===== src/rtl/rx_arb_pkg.sv =====
// Shared widths and entry field layout for the receiver data arbiter.
// Entries are packed as {id, data, ts} with ts in the low bits.
package rx_arb_pkg;

  localparam int unsigned DATA_W = 17;
  localparam int unsigned TS_W   = 24;

  localparam int unsigned TS_LSB   = 0;
  localparam int unsigned DATA_LSB = TS_LSB + TS_W;
  localparam int unsigned ID_LSB   = DATA_LSB + DATA_W;

  // ENTRY_W depends on the receiver-index width chosen by the instantiating block.
  function automatic int unsigned entry_w(input int unsigned id_w);
    return id_w + DATA_W + TS_W;
  endfunction

endpackage


===== src/rtl/rx_sync_fifo.sv =====
// Synchronous FIFO with registered level/full/empty and a combinational head read.
// Push while full and pop while empty are ignored.
module rx_sync_fifo #(
  parameter int unsigned Width = 8,
  parameter int unsigned Depth = 16
) (
  input  logic                     clk_i,
  input  logic                     rst_ni,
  input  logic                     push_i,
  input  logic [Width-1:0]         wdata_i,
  input  logic                     pop_i,
  output logic [Width-1:0]         rdata_o,
  output logic [$clog2(Depth):0]   level_o,
  output logic                     full_o,
  output logic                     empty_o
);

  localparam int unsigned AddrW  = $clog2(Depth);
  localparam int unsigned LevelW = AddrW + 1;

  logic [Width-1:0]  mem_q [Depth];
  logic [AddrW-1:0]  wr_ptr_q, rd_ptr_q;
  logic [LevelW-1:0] level_q, level_d;
  logic              full_q, empty_q;
  logic              do_push, do_pop;

  assign do_push = push_i & ~full_q;
  assign do_pop  = pop_i & ~empty_q;

  always_comb begin
    level_d = level_q;
    if (do_push && !do_pop) begin
      level_d = level_q + 1'b1;
    end else if (!do_push && do_pop) begin
      level_d = level_q - 1'b1;
    end
  end

  always_ff @(posedge clk_i or negedge rst_ni) begin
    if (!rst_ni) begin
      wr_ptr_q <= '0;
      rd_ptr_q <= '0;
      level_q  <= '0;
      full_q   <= 1'b0;
      empty_q  <= 1'b1;
    end else begin
      if (do_push) wr_ptr_q <= wr_ptr_q + 1'b1;
      if (do_pop)  rd_ptr_q <= rd_ptr_q + 1'b1;
      level_q <= level_d;
      full_q  <= (level_d == LevelW'(Depth));
      empty_q <= (level_d == '0);
    end
  end

  // Storage is cleared on reset so the head reads as zero while empty.
  always_ff @(posedge clk_i or negedge rst_ni) begin
    if (!rst_ni) begin
      for (int i = 0; i < int'(Depth); i++) mem_q[i] <= '0;
    end else if (do_push) begin
      mem_q[wr_ptr_q] <= wdata_i;
    end
  end

  assign rdata_o = mem_q[rd_ptr_q];
  assign level_o = level_q;
  assign full_o  = full_q;
  assign empty_o = empty_q;

endmodule


===== src/rtl/receiver_data_arbiter.sv =====
// Captures decoded BMC words per receiver, round-robin arbitrates them into one FIFO.
// Optional RX_ARB_DROP_COUNT_EN adds per-channel saturating drop counters.
module receiver_data_arbiter
  import rx_arb_pkg::*;
#(
  parameter int unsigned NB_RECEIVERS = 4,
  parameter int unsigned FIFO_DEPTH   = 16,
  parameter int unsigned ID_W         = $clog2(NB_RECEIVERS)
) (
  input  logic                           clk_96MHz,
  input  logic                           reset_n,
  input  logic [NB_RECEIVERS-1:0]        rx_data_availible,
  input  logic [NB_RECEIVERS*DATA_W-1:0] rx_decoded_data,
  input  logic [NB_RECEIVERS*TS_W-1:0]   rx_timestamp,
  input  logic                           out_ready,
  input  logic                           clear_overrun,
  output logic                           out_valid,
  output logic [ID_W-1:0]                out_rx_id,
  output logic [DATA_W-1:0]              out_data,
  output logic [TS_W-1:0]                out_timestamp,
  output logic [$clog2(FIFO_DEPTH):0]    fifo_level,
  output logic [NB_RECEIVERS-1:0]        overrun
`ifdef RX_ARB_DROP_COUNT_EN
  ,
  output logic [NB_RECEIVERS*8-1:0]      drop_count
`endif
);

  localparam int unsigned ENTRY_W = entry_w(ID_W);

  logic [NB_RECEIVERS-1:0] prev_av_q, pending_q, pending_d, overrun_q, overrun_d;
  logic [NB_RECEIVERS-1:0] cap, ovr_evt;
  logic [ID_W-1:0]         rr_ptr_q, rr_ptr_d, grant_idx, search_idx;
  logic                    grant_vld;
  logic [DATA_W-1:0]       slot_data_q [NB_RECEIVERS];
  logic [TS_W-1:0]         slot_ts_q   [NB_RECEIVERS];
  logic                    fifo_full, fifo_empty;
  logic [ENTRY_W-1:0]      push_entry, head_entry;

  assign cap = rx_data_availible & ~prev_av_q;

  // First pending slot at or after rr_ptr, wrapping; the full flag is registered.
  always_comb begin
    grant_vld  = 1'b0;
    grant_idx  = '0;
    search_idx = '0;
    for (int k = 0; k < int'(NB_RECEIVERS); k++) begin
      search_idx = ID_W'((32'(rr_ptr_q) + 32'(k)) % NB_RECEIVERS);
      if (!fifo_full && !grant_vld && pending_q[search_idx]) begin
        grant_vld = 1'b1;
        grant_idx = search_idx;
      end
    end
    rr_ptr_d = grant_vld ? ID_W'((32'(grant_idx) + 32'd1) % NB_RECEIVERS) : rr_ptr_q;
  end

  // A capture on a granted slot is not a loss: the old word leaves this cycle.
  always_comb begin
    pending_d = pending_q;
    ovr_evt   = '0;
    for (int i = 0; i < int'(NB_RECEIVERS); i++) begin
      if (grant_vld && grant_idx == ID_W'(i)) pending_d[i] = 1'b0;
      if (cap[i]) begin
        ovr_evt[i]   = pending_q[i] & ~(grant_vld && grant_idx == ID_W'(i));
        pending_d[i] = 1'b1;
      end
    end
    overrun_d = (clear_overrun ? '0 : overrun_q) | ovr_evt;
  end

  always_ff @(posedge clk_96MHz or negedge reset_n) begin
    if (!reset_n) begin
      prev_av_q <= '0;
      pending_q <= '0;
      overrun_q <= '0;
      rr_ptr_q  <= '0;
      for (int i = 0; i < int'(NB_RECEIVERS); i++) begin
        slot_data_q[i] <= '0;
        slot_ts_q[i]   <= '0;
      end
    end else begin
      prev_av_q <= rx_data_availible;
      pending_q <= pending_d;
      overrun_q <= overrun_d;
      rr_ptr_q  <= rr_ptr_d;
      for (int i = 0; i < int'(NB_RECEIVERS); i++) begin
        if (cap[i]) begin
          slot_data_q[i] <= rx_decoded_data[DATA_W*i +: DATA_W];
          slot_ts_q[i]   <= rx_timestamp[TS_W*i +: TS_W];
        end
      end
    end
  end

  assign push_entry = {grant_idx, slot_data_q[grant_idx], slot_ts_q[grant_idx]};

  rx_sync_fifo #(
    .Width (ENTRY_W),
    .Depth (FIFO_DEPTH)
  ) u_fifo (
    .clk_i   (clk_96MHz),
    .rst_ni  (reset_n),
    .push_i  (grant_vld),
    .wdata_i (push_entry),
    .pop_i   (out_ready),
    .rdata_o (head_entry),
    .level_o (fifo_level),
    .full_o  (fifo_full),
    .empty_o (fifo_empty)
  );

  assign out_valid     = ~fifo_empty;
  assign out_rx_id     = head_entry[ID_LSB +: ID_W];
  assign out_data      = head_entry[DATA_LSB +: DATA_W];
  assign out_timestamp = head_entry[TS_LSB +: TS_W];
  assign overrun       = overrun_q;

`ifdef RX_ARB_DROP_COUNT_EN
  logic [7:0] drop_cnt_q [NB_RECEIVERS];

  always_ff @(posedge clk_96MHz or negedge reset_n) begin
    if (!reset_n) begin
      for (int i = 0; i < int'(NB_RECEIVERS); i++) drop_cnt_q[i] <= '0;
    end else begin
      for (int i = 0; i < int'(NB_RECEIVERS); i++) begin
        if (clear_overrun) begin
          drop_cnt_q[i] <= ovr_evt[i] ? 8'd1 : 8'd0;
        end else if (ovr_evt[i] && drop_cnt_q[i] != 8'hFF) begin
          drop_cnt_q[i] <= drop_cnt_q[i] + 8'd1;
        end
      end
    end
  end

  always_comb begin
    drop_count = '0;
    for (int i = 0; i < int'(NB_RECEIVERS); i++) drop_count[8*i +: 8] = drop_cnt_q[i];
  end
`endif

endmodule


===== config.mk =====
export PLATFORM = asap7
export DESIGN_NAME = receiver_data_arbiter
export DESIGN_NICKNAME = d
export VERILOG_FILES = /design/src/rtl/rx_arb_pkg.sv /design/src/rtl/rx_sync_fifo.sv /design/src/rtl/receiver_data_arbiter.sv
export SDC_FILE = /design/constraint.sdc
export NUM_CORES = 2
export LEC_CHECK = 0
export ABC_AREA = 1
export BUFFER_PORTS_ARGS = -buffer_cell BUFx3_ASAP7_75t_R
export CAP_MARGIN = 15
export CORE_ASPECT_RATIO = 0.9
export CORE_MARGIN = 1
export CORE_UTILIZATION = 60
export CORNER = TC
export CTS_BUF_LIST = BUFx16f_ASAP7_75t_R
export CTS_CLUSTER_DIAMETER = 8
export DETAILED_ROUTE_END_ITERATION = 12
export MAX_ROUTING_LAYER = M5
export PLACE_DENSITY = 0.88
export SYNTH_ARGS = -nofsm -noshare
export SYNTH_HDL_FRONTEND = slang
export SYNTH_SLANG_ARGS = --single-unit

===== constraint.sdc =====
# times in ps, capacitances in fF
create_clock -name clk_96MHz -period 540 [get_ports clk_96MHz]
set_input_delay 108 -clock clk_96MHz [delete_from_list [all_inputs] [get_ports clk_96MHz]]
set_output_delay 108 -clock clk_96MHz [all_outputs]
set_load 5 [all_outputs]

Yosys cells after proc, flatten, opt, wreduce, memory -nomap -nowiden
Cells that the tools add are included.

operators by class
  add/subtract/negate cells = 8
  order comparisons = 8
  equal/unequal tests = 4
  muxes and demuxes = 43
  bitwise logic cells = 18
  reduce and logical (&&, ||, !) cells = 26

operators by type and width
  cell                                                         number
  bitwise mux 688 bit                                          1
  binary-select mux 43 bit (select 4 bit)                      1
  demux 43 bit (select 4 bit)                                  1
  two-way mux 43 bit                                           3
  binary-select mux 24 bit (select 2 bit)                      1
  two-way mux 24 bit                                           2
  binary-select mux 17 bit (select 2 bit)                      1
  two-way mux 17 bit                                           2
  two-way mux 1 bit                                            20
  logical AND 1 bit                                            14
  less-than comparator 2 x 3 -> 1 bit (second input constant)  4
  greater-or-equal comparator 5 bit (second input constant)    2
  two-way mux 5 bit                                            2
  inverter 4 -> 5 bit                                          2
  adder 4 x 1 -> 4 bit (second input constant)                 2
  binary-select mux 1 bit (select 2 bit)                       4
  two-way mux 2 bit                                            4
  nonzero test 2 bit                                           4
  AND 1 bit                                                    6
  logical NOT 1 bit                                            6
  inverter 1 bit                                               6
  adder 5 x 1 -> 5 bit (second input constant)                 1
  equality test 5 bit (second input constant)                  1
  logical NOT 5 bit                                            1
  13 further kinds                                             16

word-level totals
  bits in registers = 881
  input bits = 172
  output and inout bits = 53
  logic and storage cells = 143

Logic depth before layout (Yosys ltp)
  depth in word-level cells = 22
  gate-level depth with buffers = 16
  mapped depth without buffers = 13

Hierarchy
A second synthesis with hierarchy kept.

second synthesis, totals
  cells, all modules = 4655
  area total of the unflattened synthesis = 694.679 sq um

by module, submodules not included
  module                 instances  cells each  area each (sq um)  sequential area each (sq um)
  rx_sync_fifo           1          3664        547.071            266.493
  receiver_data_arbiter  1          991         147.608            67.476

Least setup slack after synthesis
Ideal clock, no wire load.

  path kind = register to output
  start = register u_fifo.rd_ptr_q[1]
  end = output out_data[12]
  arrival time = 305.6 ps
  data required time = 432.0 ps
  path slack = 126.4 ps
  cell stages (with the launch flop) = 11
  path buffers = 3
  cell sequence = DFFASRHQNx1 BUFx2 INVx1 BUFx2 BUFx2 AO21x1 AO21x1 OA211x2 AO21x1 AO21x1 NAND2x1

on the way
  cells in the longest elaborated chain, start to end = 4

RTL lines
  what                                                   line                         source
  start, declared                                        rx_sync_fifo.sv:22           logic [AddrW-1:0] wr_ptr_q, rd_ptr_q;
  start signal, assigned                                 rx_sync_fifo.sv:48           if (do_pop) rd_ptr_q <= rd_ptr_q + 1'b1;
  inverter 4 -> 5 bit (not written as such)              rx_sync_fifo.sv:64           assign rdata_o = mem_q[rd_ptr_q];
  binary-select mux 43 bit (select 4 bit)                rx_sync_fifo.sv:64
  two-way mux 43 bit (not written as such) (2 in a row)  rx_sync_fifo.sv:64
  end, declared                                          receiver_data_arbiter.sv:19  output logic [DATA_W-1:0] out_data,

No other way between the ends. The select of a mux whose other input is x is not followed.

Final worst setup path
  start = register u_fifo.rd_ptr_q[1]
  end = output out_timestamp[12]

on the way
  cells in the longest elaborated chain, start to end = 4

RTL lines
  what                                                   line                         source
  inverter 4 -> 5 bit (not written as such)              rx_sync_fifo.sv:64
  binary-select mux 43 bit (select 4 bit)                rx_sync_fifo.sv:64
  two-way mux 43 bit (not written as such) (2 in a row)  rx_sync_fifo.sv:64
  end, declared                                          receiver_data_arbiter.sv:20  output logic [TS_W-1:0] out_timestamp,

No other way between the ends. The select of a mux whose other input is x is not followed.

==> reports/metrics.cfg <==
[run_status]
status = finished with violations
violations = slew limit, setup timing

[route]
routed_via_density = 8.383
drc = 0
first_pass_iters = 6
drt-initial-drc-count = 1807
num_vias = 48540
wire_per_inst_um = 2.998
wl_mm = 17.36
drt.antenna.violating_nets = 0

[floorplan]
die_w_um = 37.50
die_area_mm2 = 0.001273
num_io_pins = 225
start_util_pct = 60.29
num_rows = 118
coreArea_mm2 = 0.001129
dieHeight_um = 33.95

[worst_setup_path]
crit_type = reg2out
crit_slowest_cell = DFFASRHQNx1
crit_start = u_fifo.rd_ptr_q[1]
cp_max_fo = 44
crit_arrival_ps = 437
critPathCaptureType = output pin
crit_chain = BUFx6f, BUFx6f, OR3x1, OA211x2, AO21x1, AO21x1, OAI21x1, BUFx3
r2r-start = rr_ptr_q[1]
max_stage_delay_ps = 67
critPathBufInv = 3
path_delay_family = compound AO/OA/AOI/OAI gates
cp-start-kind = flip-flop
required_ps = 432

[logic_synthesis]
synth.avg_cell_area_um2 = 0.1517
ys_seq_elements = 881
synth_cell_type_count = 33
syn_area_um2 = 680.5
yosysWarnings = 1
synth_cells = 4487
async_flop_share_pct = 100.0
synth_seq_area_share_pct = 49.08
ys.flop_type = DFFASRHQNx1

[job]
drv_cap = 0

[clock_network]
clk_latency_ps = 90
h-tree-depth = 2
cts_tree = built
clock-sinks = 881
cts_buffers = 49
cts.path.max_buffers = 3
root_buffer = BUFx16f
clk_pin_slew_ps = 16

[global_route]
first_global_vias = 42230
grt_pass1_wl_mm = 25.00
grtUsageTotal_pct = 20.33
grt_max_degree = 149
grt-ovfl-total = 0

[cells_and_area]
finalNonFillerCells = 5790
fill_cells = 4957
drive_above_1_share_pct = 28.21
area_growth_syn_to_layout_pct = 11.92
layout_common_cells = DFFASRHQNx1 (881), TIEHIx1 (881), AOI21x1 (750)
n_antenna_cell = 0
fin_nets = 5629
multiInputGateArea_um2 = 302.4
register_area_um2 = 334.0

[placement]
detailed_place_hpwl_mm = 10.77
io_buffer_count = 224
globalplace.congestion = 0.6421
dp_cells = 5650
pre_cts_ws_ps = 43.76

[sta]
timing.final.crit_share_pct = 101.0
slew_headroom_pct = -1.128
setup_ws_ps = -5.159
final-max-slew-violation-count = 13
rsz0062_at_grt = true
fmaxAchievable_mhz = 1834
hold_violations = 0
worstMarginPinSlew_ps = 323.6
min_period_ps = 545.2
setup_viol = 1
skew_ps = 11.20
holdWs_ps = 20.24

[worst_hold_path]
holdCritStartpoint = rx_data_availible[3]
min_path_type = in2reg

routing by layer:
layer	routed length (um)	GRT usage, %	up-vias
M7	0	-	-
M6	0	-	0
M5	311	1.762	0
M4	3588	5.571	340
M3	8502	31.54	5379
M2	4956	37.91	26730
M1	-	-	16090
synthesized netlist by cell type (2+ instances only):
cell type	n	area, um2
AND2x2	671	58.70
AND3x1	51	4.461
AO21x1	598	52.31
AO221x1	19	2.770
AO22x1	3	0.3937
AO32x1	9	1.050
AOI21x1	750	87.48
BUFx2	249	18.15
BUFx3	51	4.461
BUFx4f	26	3.033
BUFx5	4	0.4666
BUFx6f	54	7.873
DFFASRHQNx1	881	334.0
INVx1	205	8.967
INVx2	19	1.108
NAND2x1	115	10.06
NAND2x2	2	0.2916
NAND3x1	47	7.538
NOR2x1	177	15.48
NOR2x2	47	6.853
NOR3x1	4	0.6415
OA211x2	119	13.88
OA21x2	167	17.04
OAI21x1	107	12.48
OR3x1	94	8.223
XOR2x2	11	1.764
per-stage QoR:
step | area, um2 | util [%] | TNS [ps]
finish | 761.6 | 67.48 | -5.159
global route | 761.6 | 67.48 | -72.44
CTS | 752.0 | 66.63 | 0
detailed placement | 730.7 | 64.74 | 0
global placement | 730.7 | 64.74 | 0
floorplan | 719.0 | - | 0
sequential cells by signal (all words and copies together), names as in the netlist:
register         count
u_fifo.empty_o       1
u_fifo.mem_q       688
prev_av_q            4
slot_ts_q           96
rr_ptr_q             2
overrun              4
slot_data_q         68
u_fifo.wr_ptr_q      4
u_fifo.level_o       5
u_fifo.rd_ptr_q      4
u_fifo.full_o        1
pending_q            4
area by class of cell:
| type | count | area share, % |
|---|---|---|
| flip-flops and latches | 881 | 43.85 |
| multi-input cells | 2995 | 39.71 |
| repair buffers | 421 | 6.199 |
| tie cells | 881 | 5.060 |
| clock buffers | 49 | 2.064 |
| inverters | 225 | 1.419 |
| well taps | 296 | 1.133 |
| clock inverters | 39 | 0.5303 |
| repair inverters | 3 | 0.03637 |
worst paths after layout:
kind / end / slack, ps / cells after the start
min in group asynchronous: slot_data_q[21] / 20 / 1
hold / removal: prev_av_q[3] / 20 / 1
max in group asynchronous: u_fifo.mem_q[655] / 299 / 3
setup / recovery: out_timestamp[12] / -5 / 8
hold reg to reg: pending_q[0] / 59 / 1
setup reg to reg: u_fifo.mem_q[374] / 23 / 11
cell families (layout without fill, tap and decap cells):
logic type | Yosys count | after routing | synth area share [%]
AND/OR/NAND/NOR | 1209 | 1209 | 16.54
AO/OA/AOI/OAI | 1773 | 1773 | 27.56
flip-flops | 881 | 881 | 49.08
other | 1 | 881 | 0.006428
buffers and inverters | 610 | 737 | 6.505
XOR/XNOR | 13 | 13 | 0.3107
repair_timing:
action	in CTS	in global routing
endpoints found under the setup margin	43	36
pin swaps	0	25
cloned	1	22
hold buffers	0	0
gates resized for setup	33	72
setup buffers	6	22
Power is left out: the tool's default activity adds up to more than one toggle a clock period on the data nets, which glitch-free logic cannot reach.
